The PDK used here is IHP SG13G2 with a modified .lib file: the timing, capacitance and power values were changed, while the .lef, .gds and wire RC files are unchanged. All results below are for the modified .lib, and differ from what the original PDK gives.

File: src/rtl/axis_cdc_handshake_rx.sv
`default_nettype none
// ============================================================================
// axis_cdc_handshake_rx : toggle req/ack CDC receiver feeding an AXI-Stream FIFO
// Revision: 1.0
// ============================================================================
module axis_cdc_handshake_rx #(
  parameter int DATA_WIDTH = 8,
  parameter int DEPTH      = 2,
  parameter int CNT_W      = $clog2(DEPTH) + 1
) (
  input  logic                  i_new_clk,
  input  logic                  i_reset_n,
  input  logic                  i_req_sync,
  input  logic [DATA_WIDTH-1:0] i_data,
  output logic                  o_ack_toggle,
  output logic [DATA_WIDTH-1:0] o_tdata,
  output logic                  o_tvalid,
  input  logic                  i_tready,
  output logic [CNT_W-1:0]      o_count
);

  localparam int               PTR_W      = $clog2(DEPTH);
  localparam logic [CNT_W-1:0] c_DEPTH    = CNT_W'(DEPTH);
  localparam logic [CNT_W-1:0] c_CNT_ONE  = CNT_W'(1);
  localparam logic [PTR_W-1:0] c_PTR_ONE  = PTR_W'(1);

  logic [DATA_WIDTH-1:0] r_mem [DEPTH];
  logic [PTR_W-1:0]      r_wr_ptr;
  logic [PTR_W-1:0]      r_rd_ptr;
  logic [CNT_W-1:0]      r_count;
  logic                  r_req_seen;
  logic                  r_ack;

  logic w_valid;
  logic w_full;
  logic w_pending;
  logic w_pop;
  logic w_push;

  assign w_valid   = (r_count != '0);
  assign w_full    = (r_count == c_DEPTH);
  // A new word is waiting whenever the synchronized toggle differs from the last one consumed.
  assign w_pending = i_req_sync ^ r_req_seen;
  assign w_pop     = w_valid & i_tready;
  assign w_push    = w_pending & (~w_full | w_pop);

  always_ff @(posedge i_new_clk or negedge i_reset_n) begin
    if (!i_reset_n) begin
      r_wr_ptr   <= '0;
      r_rd_ptr   <= '0;
      r_count    <= '0;
      r_req_seen <= 1'b0;
      r_ack      <= 1'b0;
    end else begin
      if (w_push) begin
        r_wr_ptr   <= r_wr_ptr + c_PTR_ONE;
        r_req_seen <= i_req_sync;
        r_ack      <= ~r_ack;
      end
      if (w_pop) begin
        r_rd_ptr <= r_rd_ptr + c_PTR_ONE;
      end
      case ({w_push, w_pop})
        2'b10:   r_count <= r_count + c_CNT_ONE;
        2'b01:   r_count <= r_count - c_CNT_ONE;
        default: r_count <= r_count;
      endcase
    end
  end

  // Storage is left uninitialised; the read mux is gated so empty reads show zero.
  always_ff @(posedge i_new_clk) begin
    if (w_push) begin
      r_mem[r_wr_ptr] <= i_data;
    end
  end

  assign o_tdata      = w_valid ? r_mem[r_rd_ptr] : '0;
  assign o_tvalid     = w_valid;
  assign o_count      = r_count;
  assign o_ack_toggle = r_ack;

endmodule
`default_nettype wire

File: config.mk
export PLATFORM = ihp-sg13g2
export DESIGN_NAME = axis_cdc_handshake_rx
export DESIGN_NICKNAME = d
export VERILOG_FILES = /design/src/rtl/axis_cdc_handshake_rx.sv
export SDC_FILE = /design/constraint.sdc
export NUM_CORES = 1
export LEC_CHECK = 0
export ABC_AREA = 1
export BUFFER_PORTS_ARGS = -buffer_cell sg13g2_buf_2
export CELL_PAD_IN_SITES_DETAIL_PLACEMENT = 1
export CELL_PAD_IN_SITES_GLOBAL_PLACEMENT = 2
export CORE_AREA = 25 25 102 105
export DETAILED_ROUTE_END_ITERATION = 16
export DIE_AREA = 0 0 127 130
export HOLD_SLACK_MARGIN = 0.08
export LIB_FILES = /design/modified/sg13g2_stdcell_typ_1p20V_25C.lib
export PLACE_DENSITY = 0.88
export SLEW_MARGIN = 5
export SYNTH_ARGS = -nofsm -noshare
export SYNTH_HDL_FRONTEND = slang
export SYNTH_SLANG_ARGS = --single-unit
File: constraint.sdc
create_clock -name i_new_clk -period 1.4 [get_ports i_new_clk]
set_input_delay 0.42 -clock i_new_clk [delete_from_list [all_inputs] [get_ports i_new_clk]]
set_output_delay 0.42 -clock i_new_clk [all_outputs]
set_load 0.005 [all_outputs]
File: ihp-sg13g2_excerpts/config.mk
# Excerpt of ihp-sg13g2/config.mk
# The design's config.mk overrides what is set with ?=.
export DONT_USE_CELLS += \
sg13g2_lgcp_1 \
sg13g2_sighold \
sg13g2_slgcp_1 \
sg13g2_dfrbp_2
export MIN_ROUTING_LAYER    ?= Metal2
export MAX_ROUTING_LAYER    ?= Metal5
File: ihp-sg13g2_excerpts/tech.lef
# Excerpt of ihp-sg13g2/lef/sg13g2_tech.lef
LAYER Metal2
  TYPE ROUTING ;
  DIRECTION VERTICAL ;
  PITCH 0.48 ;
  WIDTH 0.20 ;
END Metal2
LAYER Metal3
  TYPE ROUTING ;
  DIRECTION HORIZONTAL ;
  PITCH 0.42 ;
  WIDTH 0.20 ;
END Metal3
LAYER Metal4
  TYPE ROUTING ;
  DIRECTION VERTICAL ;
  PITCH 0.48 ;
  WIDTH 0.20 ;
END Metal4
LAYER Metal5
  TYPE ROUTING ;
  DIRECTION HORIZONTAL ;
  PITCH 0.42 ;
  WIDTH 0.20 ;
END Metal5
# Excerpt of ihp-sg13g2/lef/sg13g2_stdcell.lef
SITE CoreSite
  CLASS CORE ;
  SIZE 0.48 BY 3.78 ;
END CoreSite
File: ihp-sg13g2_excerpts/setRC.tcl
# Excerpt of ihp-sg13g2/setRC.tcl
# kohm/um and pF/um, for estimates until the routed wires are extracted.
set_layer_rc -layer Metal2 -resistance 2.53519E-03 -capacitance 1.69121E-04
set_layer_rc -layer Metal3 -resistance 1.54329E-03 -capacitance 1.82832E-04
set_layer_rc -layer Metal4 -resistance 6.31424E-04 -capacitance 1.66454E-04
set_layer_rc -layer Metal5 -resistance 6.84051E-04 -capacitance 8.57431E-05
set_wire_rc -signal -resistance 2.07259E-03 -capacitance 1.73072E-04
set_wire_rc -clock -resistance 2.48603E-03 -capacitance 1.44812E-04
File: ihp-sg13g2_excerpts/modified/cells.lib
/* Modified .lib (not the original IHP SG13G2 values) */
/* Excerpt of the modified library that the flow read. Cells: for some kinds of gate, the type with
   the most instances after synthesis of run 1. Some cells of the worst setup path after layout of
   run 1 are included. Some of that path's arcs have their delay table, with only the index points
   near the path's slews and loads. Further tables are examples, with their first few index points
   only. Other cells, attributes and tables are omitted. */
/* /design/modified/sg13g2_stdcell_typ_1p20V_25C.lib (modified) */
library (sg13g2_stdcell_typ_1p20V_25C) {
  delay_model : table_lookup;
  capacitive_load_unit (1,pf);
  leakage_power_unit : "1pW";
  time_unit : "1ns";
  voltage_unit : "1V";
  nom_voltage : 1.2;
  power_lut_template (POWER_7x7ds1) {
    variable_1 : input_transition_time;
    variable_2 : total_output_net_capacitance;
  }
  lu_table_template (TIMING_DELAY_7x7ds1) {
    variable_1 : input_net_transition;
    variable_2 : total_output_net_capacitance;
  }
  power_lut_template (passive_POWER_7x1ds1) {
    variable_1 : input_transition_time;
  }
  cell (sg13g2_buf_8) {
    area : 23.5872;
    cell_leakage_power : 512.591;
    pin (X) {
      direction : "output";
      function : "A";
      max_capacitance : 2.4;
      timing () {
        related_pin : "A";
        timing_sense : positive_unate;
        timing_type : combinational;
        cell_fall (TIMING_DELAY_7x7ds1) {
          index_1 ("0.0186, 0.0966, 0.174, 0.3294");
          index_2 ("0.001, 0.1872, 0.312");
          values ( \
            "0.1078, 0.219879, 0.280956", \
            "0.171339, 0.285486, 0.346667", \
            "0.213642, 0.33149, 0.392696", \
            "0.274753, 0.400959, 0.462268" \
          );
        }
      }
    }
    pin (A) {
      direction : "input";
      capacitance : 0.00582473;
    }
  }
  cell (sg13g2_dfrbpq_1) {
    area : 48.9888;
    cell_leakage_power : 255.258;
    pin (Q) {
      direction : "output";
      function : "IQ";
      max_capacitance : 0.3;
    }
    pin (CLK) {
      direction : "input";
      capacitance : 0.00207726;
      internal_power () {
        rise_power (passive_POWER_7x1ds1) {
          index_1 ("0.0186, 0.0966");
          values ( \
            "0.0145818, 0.0140719" \
          );
        }
      }
    }
    pin (D) {
      direction : "input";
      capacitance : 0.00106471;
    }
    pin (RESET_B) {
      direction : "input";
      capacitance : 0.00381499;
    }
    ff (IQ,IQN) {
      clear : "RESET_B'";
      clocked_on : "CLK";
      next_state : "D";
    }
  }
  cell (sg13g2_dfrbpq_2) {
    area : 50.8032;
    pin (Q) {
      direction : "output";
      function : "IQ";
      max_capacitance : 0.6;
      timing () {
        related_pin : "CLK";
        timing_sense : non_unate;
        timing_type : rising_edge;
        cell_fall (TIMING_DELAY_7x7ds1) {
          index_1 ("0.0186, 0.0966");
          index_2 ("0.001, 0.0468, 0.078");
          values ( \
            "0.221839, 0.304795, 0.351423", \
            "0.271816, 0.354676, 0.401355" \
          );
        }
      }
    }
    pin (CLK) {
      direction : "input";
      capacitance : 0.00208429;
    }
    pin (D) {
      direction : "input";
      capacitance : 0.00106746;
    }
    pin (RESET_B) {
      direction : "input";
      capacitance : 0.00384804;
    }
    ff (IQ,IQN) {
      clear : "RESET_B'";
      clocked_on : "CLK";
      next_state : "D";
    }
  }
  cell (sg13g2_inv_1) {
    area : 5.4432;
    cell_leakage_power : 42.2121;
    pin (Y) {
      direction : "output";
      function : "!(A)";
      max_capacitance : 0.3;
      internal_power () {
        related_pin : "A";
        rise_power (POWER_7x7ds1) {
          index_1 ("0.0186, 0.0966, 0.174");
          index_2 ("0.001, 0.0234");
          values ( \
            "0.00163984, 0.00210873", \
            "0.00163935, 0.00184772", \
            "0.00183751, 0.00178756" \
          );
        }
      }
    }
    pin (A) {
      direction : "input";
      capacitance : 0.00229396;
    }
  }
  cell (sg13g2_inv_2) {
    area : 7.2576;
    pin (Y) {
      direction : "output";
      function : "!(A)";
      max_capacitance : 0.6;
      timing () {
        related_pin : "A";
        timing_sense : negative_unate;
        timing_type : combinational;
        cell_fall (TIMING_DELAY_7x7ds1) {
          index_1 ("0.0186, 0.0966, 0.174");
          index_2 ("0.001, 0.0468");
          values ( \
            "0.0211094, 0.0874336", \
            "0.0417461, 0.143044", \
            "0.0524139, 0.184452" \
          );
        }
      }
    }
    pin (A) {
      direction : "input";
      capacitance : 0.0045399;
    }
  }
  cell (sg13g2_nand2_1) {
    area : 7.2576;
    cell_leakage_power : 46.31;
    pin (Y) {
      direction : "output";
      function : "!(A*B)";
      max_capacitance : 0.3;
      internal_power () {
        related_pin : "B";
        rise_power (POWER_7x7ds1) {
          index_1 ("0.0186, 0.0966, 0.174");
          index_2 ("0.001, 0.0234, 0.039");
          values ( \
            "0.00222505, 0.00239335, 0.00236519", \
            "0.00205104, 0.00223807, 0.002244", \
            "0.00218375, 0.00216773, 0.00221006" \
          );
        }
      }
    }
    pin (A) {
      direction : "input";
      capacitance : 0.00196243;
    }
    pin (B) {
      direction : "input";
      capacitance : 0.00202512;
    }
  }
  cell (sg13g2_nand2_2) {
    area : 10.8864;
    pin (Y) {
      direction : "output";
      function : "!(A*B)";
      max_capacitance : 0.6;
      timing () {
        related_pin : "A";
        timing_sense : negative_unate;
        timing_type : combinational;
        cell_fall (TIMING_DELAY_7x7ds1) {
          index_1 ("0.0186, 0.0966");
          index_2 ("0.001, 0.0468, 0.078");
          values ( \
            "0.0322004, 0.149045, 0.226183", \
            "0.0564505, 0.197067, 0.275142" \
          );
        }
      }
    }
    pin (A) {
      direction : "input";
      capacitance : 0.0038023;
    }
    pin (B) {
      direction : "input";
      capacitance : 0.00388493;
    }
  }
  cell (sg13g2_nand3_1) {
    area : 9.072;
    pin (Y) {
      direction : "output";
      function : "!(A*B*C)";
      max_capacitance : 0.3;
      timing () {
        related_pin : "A";
        timing_sense : negative_unate;
        timing_type : combinational;
        cell_rise (TIMING_DELAY_7x7ds1) {
          index_1 ("0.0186, 0.0966");
          index_2 ("0.001, 0.0234, 0.039");
          values ( \
            "0.0297176, 0.103689, 0.153846", \
            "0.0571813, 0.153547, 0.205317" \
          );
        }
      }
    }
    pin (A) {
      direction : "input";
      capacitance : 0.00195824;
    }
    pin (B) {
      direction : "input";
      capacitance : 0.00204645;
    }
    pin (C) {
      direction : "input";
      capacitance : 0.00202584;
    }
  }
  cell (sg13g2_o21ai_1) {
    area : 9.072;
    cell_leakage_power : 94.98;
    pin (Y) {
      direction : "output";
      function : "!((A1+A2)*B1)";
      max_capacitance : 0.3;
      timing () {
        related_pin : "A1";
        timing_sense : negative_unate;
        timing_type : combinational;
        cell_rise (TIMING_DELAY_7x7ds1) {
          index_1 ("0.0186, 0.0966");
          index_2 ("0.001, 0.0234");
          values ( \
            "0.124994, 0.418182", \
            "0.178301, 0.47878" \
          );
        }
      }
    }
    pin (A1) {
      direction : "input";
      capacitance : 0.00246123;
    }
    pin (A2) {
      direction : "input";
      capacitance : 0.00243864;
    }
    pin (B1) {
      direction : "input";
      capacitance : 0.00234303;
    }
  }
  cell (sg13g2_tiehi) {
    area : 7.2576;
    cell_leakage_power : 40.0656;
    pin (L_HI) {
      direction : "output";
      function : "1";
    }
  }
  cell (sg13g2_xnor2_1) {
    area : 14.5152;
    cell_leakage_power : 169.447;
    pin (Y) {
      direction : "output";
      function : "!(A^B)";
      max_capacitance : 0.3;
      timing () {
        related_pin : "A";
        timing_sense : non_unate;
        timing_type : combinational;
        cell_rise (TIMING_DELAY_7x7ds1) {
          index_1 ("0.0186, 0.0966, 0.174");
          index_2 ("0.001, 0.0234, 0.039");
          values ( \
            "0.0951932, 0.326226, 0.483607", \
            "0.143391, 0.38252, 0.540538", \
            "0.173333, 0.431142, 0.590525" \
          );
        }
      }
    }
    pin (A) {
      direction : "input";
      capacitance : 0.00444121;
    }
    pin (B) {
      direction : "input";
      capacitance : 0.00401976;
    }
  }
}
The following results are with the modified .lib, not the original.
# After elaboration in Yosys (flattened, before gate mapping)
# Memories as Yosys holds them, arrays and structs flattened.
# Cells that the tools add are included.
# Widths: inputs -> output; s select.
dict set report word_totals {
  regBits 6
  ramBits 16
  inputBits 12
  out_inout_bits 12
  word_cells 25
  memories 1
}
# name depth word_bits read_ports rd_ports_with_merged_regs write_ports line
set mem_list {}
lappend mem_list {r_mem 2 8 1 0 1 27} ;# logic [DATA_WIDTH-1:0] r_mem [DEPTH];
dict set report classes {
  n_addsub 4
  eq_ne 3
  n_mux 4
  n_bitwise 6
  n_reduce_logical 2
}
# op n
set ops {}
lappend ops {{$mux 8} 1}
lappend ops {{$eq 2x2->1 const B} 2}
lappend ops {{$pmux 2 s2} 1}
lappend ops {{$reduce_bool 2->1} 2}
lappend ops {{$add 1x1->1 const B} 2}
lappend ops {{$add 2x1->2 const B} 1}
lappend ops {{$and 1x1->1} 2}
lappend ops {{$eq 2x1->1 const B} 1}
lappend ops {{$mux 1} 2}
lappend ops {{$not 1->1} 2}
lappend ops {{$sub 2x1->2 const B} 1}
lappend ops {{$or 1x1->1} 1}
lappend ops {{$xor 1x1->1} 1}

# Logic depth before layout (Yosys ltp)
# Gate-level depths: netlist of run 1.
dict set report logic_depth {
  depth_word 6
  mapped_depth 9
  depth_no_buf 9
}

# Worst setup path after synthesis of run 1
# Ideal clock, no wire load.
dict set report synth_path {
  path_type {input port to flip-flop}
  start {input i_req_sync}
  end {memory r_mem[0][0]}
  setup_time_ns 0.157
  t_arrival_ns 0.924
  required_time_ns 1.243
  path_slack_ns 0.319
  stages 9
  n_path_buf 0
  cell_sequence {inv_2 nand2_1 nand2_2 nand2_2 inv_4 nand2_2 inv_8 nand2_2 nand2_2}
}
dict set report synth_between {
  elab_chain_cells 4
}
# element line
set synth_lines {}
lappend synth_lines {{start, declared} 13} ;# input logic i_req_sync,
lappend synth_lines {{$xor 1x1->1} 43} ;# assign w_pending = i_req_sync ^ r_req_seen;
lappend synth_lines {{$and 1x1->1} 45} ;# assign w_push = w_pending & (~w_full | w_pop);
lappend synth_lines {{$mux 1} 73} ;# if (w_push) begin
lappend synth_lines {{$mux 1 (implied by the code)} 74} ;# r_mem[r_wr_ptr] <= i_data;
lappend synth_lines {{end, declared} 27}
# Every way passes these cells.

# Worst setup path after layout of run 1
dict set report layout_path {
  start {register r_count[0] (netlist: o_count[0])}
  end {output o_tdata[5]}
}
dict set report layout_between {
  elab_chain_cells 2
}
# element line
set layout_lines {}
lappend layout_lines {{start, declared} 30} ;# logic [CNT_W-1:0] r_count;
lappend layout_lines {{start signal, assigned} 64} ;# 2'b10: r_count <= r_count + c_CNT_ONE;
lappend layout_lines {{start signal, assigned} 65} ;# 2'b01: r_count <= r_count - c_CNT_ONE;
lappend layout_lines {{start signal, assigned} 66} ;# default: r_count <= r_count;
lappend layout_lines {{$reduce_bool 2->1} 40} ;# assign w_valid = (r_count != '0);
lappend layout_lines {{$mux 8} 78} ;# assign o_tdata = w_valid ? r_mem[r_rd_ptr] : '0;
lappend layout_lines {{end, declared} 16} ;# output logic [DATA_WIDTH-1:0] o_tdata,
# Every way passes these cells.

# Cells and area after synthesis of run 1, for the excerpt's cell types
# lib_cell n total_area_um2
set synth_cell_usage {}
lappend synth_cell_usage {nand2_1 47 341.1}
lappend synth_cell_usage {nand2_2 25 272.2}
lappend synth_cell_usage {dfrbpq_1 22 1077.8}
lappend synth_cell_usage {inv_1 13 70.8}
lappend synth_cell_usage {nand3_1 12 108.9}
lappend synth_cell_usage {xnor2_1 2 29.0}
lappend synth_cell_usage {inv_2 2 14.5}
lappend synth_cell_usage {buf_8 1 23.6}
lappend synth_cell_usage {o21ai_1 1 9.1}
lappend synth_cell_usage {tiehi 1 7.3}
lappend synth_cell_usage {{types not in the excerpt (5)} 22 223.2}
lappend synth_cell_usage {total 148 2177.3}

# Slew, load and delay along the final worst setup path of run 1
# Extracted parasitics: loads include the wires, and delays are computed at the effective capacitance, not at the whole load.
dict set report layout_launch {
  path_type {flip-flop to output port}
  launch_clock_arrival_ns 0.3393
}
# lib_cell pins edge_in_out input_wire_delay_ns input_slew_ns load_cap_pF arc_delay_ns t_out_ns
set layout_arcs {}
lappend layout_arcs {dfrbpq_2 CLK->Q rise->fall 0.0000 0.0685 0.0123 0.2743 0.6135}
lappend layout_arcs {inv_4 A->Y fall->rise 0.0001 0.0428 0.0088 0.0337 0.6473}
lappend layout_arcs {nand2_2 A->Y rise->fall 0.0001 0.0253 0.0438 0.1439 0.7913}
lappend layout_arcs {buf_8 A->X fall->fall 0.0016 0.1603 0.0096 0.2116 1.0045}
lappend layout_arcs {nand3_1 A->Y fall->rise 0.0001 0.0430 0.0058 0.0558 1.0604}
lappend layout_arcs {inv_2 A->Y rise->fall 0.0000 0.0561 0.0068 0.0415 1.1019}
lappend layout_arcs {buf_8 A->X fall->fall 0.0000 0.0273 0.0077 0.1189 1.2208}
dict set report layout_path_end {
  t_arrival_ns 1.2209
  required_time_ns 0.9800
  path_slack_ns -0.2409
}

The following results are with the modified .lib, not the original.
==> summary.log, run 1 <==
[floorplanning] width of the die 127 µm
[floorplanning] standard cell core area 5770 µm²
[synthesis] number of synthesis warnings 1
[run_status] outcome complete, but fails checks
[cells_and_area] share of cells above drive strength 1 0.363
[routing] wire length per cell after detailed routing 21.9 µm
[routing] first-pass iteration count of the detailed router 4
[cells_and_area] Area growth syn-to-layout 32.6%
[timing] Tightest Pin Transition 160 ps
[worst_setup_path] critical path data arrival time 1220 ps
[clocking] clock buffer count from CTS 5
[clocking] Max clock buf depth 2
[grt] Metal4 Use GR 0
[routing] number of routed nets with antenna violations 0
[timing] maximum frequency from static timing analysis 609 MHz
[timing] Max-slew headroom 0.936
[synthesis] Mean Syn Cell Area 14.7 µm²
[clocking] Clock transition at path regs 70 ps
[pwr] Lkg Pwr 0.118 µW
[grt] vias in the first global route 1149
[placed_design] routability congestion estimate from global placement 0.480
[synthesis] share of synthesized area occupied by flip-flops and latches 0.495
[grt] most used routing layer in global routing Metal2
[routing] via count of the routed design 991
[floorplanning] Site Rows 20
[pwr] Psw 737 µW
[worst_setup_path] Setup crit start kind flop
[timing] Final Cycle Share 1.17
[placed_design] DP Wirelength 3580 µm
[grt] total global routing overflow 0
[pwr] worst ir drop on vdd 0.0176 V
[synthesis] Cell Area, Synth 2180 µm²
[clocking] CTS Root Buffer Type sg13g2_buf_4
[placed_design] count of input and output buffers 23
[worst_setup_path] path type of the worst setup path reg2out
[synthesis] cell count after synthesis 148
[synthesis] Area contributors post-synth sg13g2_dfrbpq_1 (49%), sg13g2_nand2_1 (16%), sg13g2_nand2_2 (13%)
[floorplanning] DIE AREA 16500 µm²
[grt] Metal3 Usage GRT 0.0623
[pwr] part of the total power dissipated in the clock network 0.094
[clocking] Clock Sink Count 22
[synthesis] Yosys cell types 15
[pwr] combinational cell fraction of total power 0.431
[cells_and_area] count of placed standard cells in the final layout, fillers left out 215
[routing] number of DRC markers after the initial detailed-route iteration 41
[grt] GR Util Metal2 0.109
[routing] Remaining DRCs 0
[synthesis] predominant post-synthesis flop cell sg13g2_dfrbpq_1
[timing] worst hold slack 295 ps
[grt] antenna violations before repair 0
[pwr] power density over cell area 1270 nW/µm²
[pwr] fraction of power spent switching nets 0.201
[timing] final critical delay including setup and external delays 1640 ps
[run_status] failing checks setup timing
[timing] number of max-fanout violations in the final report 0
[placed_design] placed instance count 195
[synthesis] most frequently used cell type in the post-synthesis netlist sg13g2_nand2_1
[floorplanning] tap cells 0
[timing] final setup margin -241 ps
[timing] unrepaired setup endpoints after global routing true
[worst_setup_path] maximum fanout along the worst path 8
[clocking] number of H-tree levels 2
[grt] wire length of the first global-routing pass 7500 µm
[cells_and_area] utilization of the core after routing 0.500
[clocking] TritonCTS clock tree done
[synthesis] cell type with the highest aggregate area in the netlist sg13g2_dfrbpq_1
[worst_setup_path] CP Data Required Time 980 ps
[routing] WL final 4710 µm
[timing] maximum clock skew at final layout 7.66 ps
[synthesis] FF+latch count, synth 22
[clocking] clock latency on the worst-skew pair 350 ps
[grt] maximum number of pins on one net before global-route repair 9
[grt] total global-route track usage 0.0416
[job] maximum capacitance violations 0
[min_path] worst hold path class in2reg
[worst_setup_path] Worst Setup End Kind output pin
[timing] Setup violations, final 10
[routing] via count normalized by instance count 4.61
[cells_and_area] NumNets Final 227
[timing] number of hold violations in the final report 0
[synthesis] most frequent cells after synthesis sg13g2_nand2_1 (47), sg13g2_nand2_2 (25), sg13g2_dfrbpq_1 (22)
[floorplanning] I/O pins 24
[pwr] cell-internal power 2930 µW
[timing] Slew Limit Fails 0
[floorplanning] Chip Height 130 µm
[pwr] part of the total power dissipated in sequential elements 0.475
[floorplanning] starting density of the core 0.377
[cells_and_area] Antenna Diode Count 0
[synthesis] fraction of post-synthesis cell area in the top cell type by area 0.495
[cells_and_area] fill count 432
[worst max-delay path: stages, from the launching register on]
cell	delay, ps
sg13g2_dfrbpq_2	270
sg13g2_inv_4	30
sg13g2_nand2_2	140
sg13g2_buf_8	210
sg13g2_nand3_1	60
sg13g2_inv_2	40
sg13g2_buf_8	120
[registers in the layout, summed over array words and instances, names as in the netlist]
register	count
r_mem	16
r_wr_ptr	1
o_count	2
r_rd_ptr	1
r_req_seen	1
o_ack_toggle	1
[power groups by stage]
| stage | registers, µW | logic, µW | clock network [µW] |
|---|---|---|---|
| finish | 1740 | 1580 | 345 |
| detailed placement | 1760 | 1090 | 0 |
| global placement | 1750 | 1050 | 0 |
| floorplan | 1730 | 683 | 0 |
| CTS | 1750 | 1340 | 350 |
| global route | 1760 | 1730 | 382 |
[per-layer routing]
layer / routed length [µm] / share of wire / up-vias
Metal1: - / - / 580
Metal2: 2920 / 0.62 / 407
Metal3: 1780 / 0.38 / 4
Metal4: 11 / 0.0023 / 0
Metal5: 0 / 0 / -
[stage by stage]
step	power, µW	area [µm²]	TNS, ps	setup slack [ps]
floorplan	2410	2290	0	319
global placement	2800	2540	-12.9	-6.55
detailed placement	2860	2540	-359	-83.8
CTS	3440	2770	-2070	-250
global route	3880	2890	-2830	-348
finish	3670	2890	-1840	-241
[path summary, 6_finish.rpt]
path | startpoint | end | slack [ps] | depth (start not counted)
max in group asynchronous | i_reset_n | o_ack_toggle | 960 | 1
min reg2reg | r_mem[1][0] | r_mem[1][0] | 380 | 2
max | o_count[0] | o_tdata[5] | -240 | 6
min | i_data[2] | r_mem[0][2] | 290 | 3
min in group asynchronous | i_reset_n | o_count[0] | 410 | 1
max reg2reg | o_count[0] | r_mem[0][1] | 120 | 9
[layout make-up]
class	instances	area [µm²]	share of cell area
flip-flops and latches	22	1080	0.375
multi-input cells	104	933	0.323
repair buffers	47	526	0.182
inverters	19	147	0.0509
tie cells	16	116	0.0402
clock buffers	5	72.6	0.0251
clock inverters	2	10.9	0.00377
[placed cells by master (no fill, tap or decap)]
master           instances
sg13g2_buf_1            17
sg13g2_buf_2            21
sg13g2_buf_4             5
sg13g2_buf_8             9
sg13g2_dfrbpq_1         20
sg13g2_dfrbpq_2          2
sg13g2_inv_1             9
sg13g2_inv_2             8
sg13g2_inv_4             3
sg13g2_inv_8             1
sg13g2_nand2_1          43
sg13g2_nand2_2          29
sg13g2_nand2b_1         16
sg13g2_nand3_1          12
sg13g2_nand3b_1          1
sg13g2_o21ai_1           1
sg13g2_tiehi            16
sg13g2_xnor2_1           2
[cell families after synthesis]
| logic type | synth area share |
|---|---|
| other cells | 0.00333 |
| flops | 0.495 |
| xor+xnor | 0.0133 |
| simple gates | 0.404 |
| buf+inv | 0.0800 |
| compound gates | 0.00417 |
[timing repair]
| action | 4_1_cts | 5_1_grt |
|---|---|---|
| endpoints found under the setup margin | 9 | 19 |
| pin swaps | 9 | 2 |
| hold endpoints to repair | 0 | 0 |
| gates resized for setup | 14 | 12 |
| hold buffers | 0 | 0 |
| setup buffers | 11 | 7 |
Note: power is estimated with default switching activity, not from simulation.
==> run 2, diff against run 1 <==
--- a/config.mk
+++ b/config.mk
@@ -9,12 +9,13 @@
 export BUFFER_PORTS_ARGS = -buffer_cell sg13g2_buf_2
 export CELL_PAD_IN_SITES_DETAIL_PLACEMENT = 1
 export CELL_PAD_IN_SITES_GLOBAL_PLACEMENT = 2
-export CORE_AREA = 25 25 102 105
+export CORE_AREA = 25 25 109 112
+export CTS_BUF_LIST = sg13g2_buf_4
 export DETAILED_ROUTE_END_ITERATION = 16
-export DIE_AREA = 0 0 127 130
+export DIE_AREA = 0 0 134 137
 export HOLD_SLACK_MARGIN = 0.08
 export LIB_FILES = /design/modified/sg13g2_stdcell_typ_1p20V_25C.lib
-export PLACE_DENSITY = 0.88
+export PLACE_DENSITY = 0.79
 export SLEW_MARGIN = 5
 export SYNTH_ARGS = -nofsm -noshare
 export SYNTH_HDL_FRONTEND = slang
==> constraint.sdc (replaced) <==
create_clock -name i_new_clk -period 1.5 [get_ports i_new_clk]
set_input_delay 0.45 -clock i_new_clk [delete_from_list [all_inputs] [get_ports i_new_clk]]
set_output_delay 0.45 -clock i_new_clk [all_outputs]
set_load 0.005 [all_outputs]
The following results are with the modified .lib, not the original.
==> summary.log, run 2 (synthesis results as in run 1) <==
[worst_setup_path] standard cell with the maximum stage delay on the critical path sg13g2_dfrbpq_2
[timing] number of max-fanout violations in the final report 0
[cells_and_area] commonest cells after routing, fill and taps aside sg13g2_nand2_1 (47), sg13g2_nand2_2 (25), sg13g2_buf_2 (22)
[timing] Final Cycle Share 1.07
[timing] Slew Limit Fails 0
[placed_design] dpl ws -7.89 ps
[worst_setup_path] CP bufs+invs 4
[timing] final setup margin -108 ps
[run_status] failing checks setup timing
[pwr] Lkg Pwr 0.174 µW
[grt] vias in the first global route 1058
[grt] total global routing overflow 0
[pwr] power density over cell area 1160 nW/µm²
[worst_setup_path] worst reg-to-reg path cell count 8
[floorplanning] standard cell core area 6950 µm²
[cells_and_area] final instance area 2710 µm²
[routing] number of routed nets with antenna violations 0
[cells_and_area] utilization of the core after routing 0.390
[placed_design] standard cell area after detailed placement 2510 µm²
[routing] first-pass iteration count of the detailed router 4
[routing] Remaining DRCs 0
[grt] maximum number of pins on one net before global-route repair 9
[floorplanning] tap cells 0
[clocking] clock buffer count from CTS 5
[clocking] CTS Root Buffer Type sg13g2_buf_4
[worst_setup_path] ordered list of cells on the worst path inv_1 > nand2_2 > buf_8 > nand3_1 > inv_1 > buf_8
[routing] via count of the routed design 970
[worst_setup_path] WP depth 6
[cells_and_area] NumNets Final 216
[worst_setup_path] worst r2r dst r_mem[0][6]
[placed_design] count of input and output buffers 23
[clocking] Clock Sink Count 22
[floorplanning] starting density of the core 0.313
[timing] Post-Route Setup TNS -790 ps
[cells_and_area] max FFs per register 16
[floorplanning] Site Rows 22
[worst_setup_path] critical path data arrival time 1160 ps
[worst_setup_path] Critical path origin o_count[1]
[timing] Setup violations, final 9
[timing] maximum clock skew at final layout 2.49 ps
[placed_design] DP Wirelength 3380 µm
[pwr] worst ir drop on vdd 0.00588 V
[timing] unrepaired setup endpoints after global routing true
[timing] Max-slew headroom 0.930
[worst_setup_path] path type of the worst setup path reg2out
[routing] number of DRC markers after the initial detailed-route iteration 47
[cells_and_area] Antenna Diode Count 0
[cells_and_area] count of placed standard cells in the final layout, fillers left out 204
[floorplanning] I/O pins 24
[min_path] worst hold path class in2reg
[grt] wire length of the first global-routing pass 6990 µm
[worst_setup_path] CP max stage delay 260 ps
[routing] wire length the detailed router placed on Metal2 2600 µm
[clocking] Clock transition at path regs 70 ps
[floorplanning] Chip Height 137 µm
[floorplanning] DIE AREA 18400 µm²
[placed_design] placed instance count 191
[timing] Tightest Pin Transition 176 ps
[routing] WL final 4340 µm
[timing] maximum frequency from static timing analysis 622 MHz
[clocking] TritonCTS clock tree done
[cells_and_area] share of cells above drive strength 1 0.328
[worst_setup_path] start of the worst register-to-register path o_count[1]
[routing] wire length on Metal4 8 µm
[placed_design] routability congestion estimate from global placement 0.487
[worst_setup_path] worst setup slack for register-to-register paths 220 ps
[run_status] outcome complete, but fails checks
[routing] Metal3 routed WL 1730 µm
[cells_and_area] register with the most flip-flops r_mem
[worst_setup_path] endpoint of the worst setup timing path o_tdata[6]
[clocking] number of H-tree levels 2
[clocking] number of buffers inserted by hold repair at cts 0
[clocking] Max clock buf depth 2
[worst_setup_path] CP Data Required Time 1050 ps
[job] maximum capacitance violations 0
[cells_and_area] Area growth syn-to-layout 24.3%
[grt] antenna violations before repair 0
[timing] number of hold violations in the final report 0
[worst_setup_path] kind of cell with the highest combined delay on the critical path buffers and inverters
[cells_and_area] most common cell after layout, fill and taps aside sg13g2_nand2_1
[timing] final critical delay including setup and external delays 1610 ps
[floorplanning] width of the die 134 µm
[clocking] clock latency on the worst-skew pair 340 ps
[worst_setup_path] Setup crit start kind flop
[worst_setup_path] maximum fanout along the worst path 5
[grt] total global-route track usage 0.0348
[worst_setup_path] Worst Setup End Kind output pin
[routing] via count normalized by instance count 4.75
[routing] wire length per cell after detailed routing 21.3 µm
run 2: changes by cell type in the layout (fill, tap and decap cells not counted), sizes merged:
cell  previous run  this run
buf             52        41
run 2: worst min-delay path, stage by stage:
cell            delay (ps)
sg13g2_buf_2           100
sg13g2_nand2_2          40
sg13g2_nand2_2          40
run 2: layout make-up:
type	instances	area, µm²
Fill cell	530	4240
Sequential cell	22	1080
Multi-Input combinational cell	104	918
Timing Repair Buffer	36	367
Tie cell	16	116
Clock inverter	2	10.9
Clock buffer	5	72.6
Inverter	19	142
run 2: through the flow:
stage,hold WS [ps],power (µW)
finish,326,3150
global route,294,3360
CTS,315,3140
detailed placement,353,2640
global placement,353,2610
floorplan,337,2250
run 2: what timing repair did:
item,CTS,global route
resized for setup,8,3
setup buffers,6,0
endpoints found under the setup margin,8,11
pin swaps,9,1
run 2: how the worst min path moves through the flow:
stage / startpoint / end / slack [ps] / cells after the start
3_3_place_gp: r_mem[1][1] / r_mem[1][1] / 350 / 2
5_1_grt: i_data[2] / r_mem[0][2] / 290 / 3
6_report: i_data[7] / r_mem[0][7] / 330 / 3
3_5_place_dp: r_mem[1][1] / r_mem[1][1] / 350 / 2
4_1_cts: i_data[4] / r_mem[0][4] / 310 / 3
2_1_floorplan: r_mem[1][0] / r_mem[1][0] / 340 / 2
run 2: metal layers:
| layer | up-vias | track usage | part of all wire |
|---|---|---|---|
| Metal1 | 556 | - | - |
| Metal4 | 0 | 0 | 0.0018 |
| Metal3 | 6 | 0.0485 | 0.40 |
| Metal2 | 408 | 0.0954 | 0.60 |
| Metal5 | - | 0 | 0 |
run 2: report_power, final:
part	switching, µW	internal, µW	total, µW
clock	121	203	324
combinational	447	768	1220
sequential	70.6	1540	1610
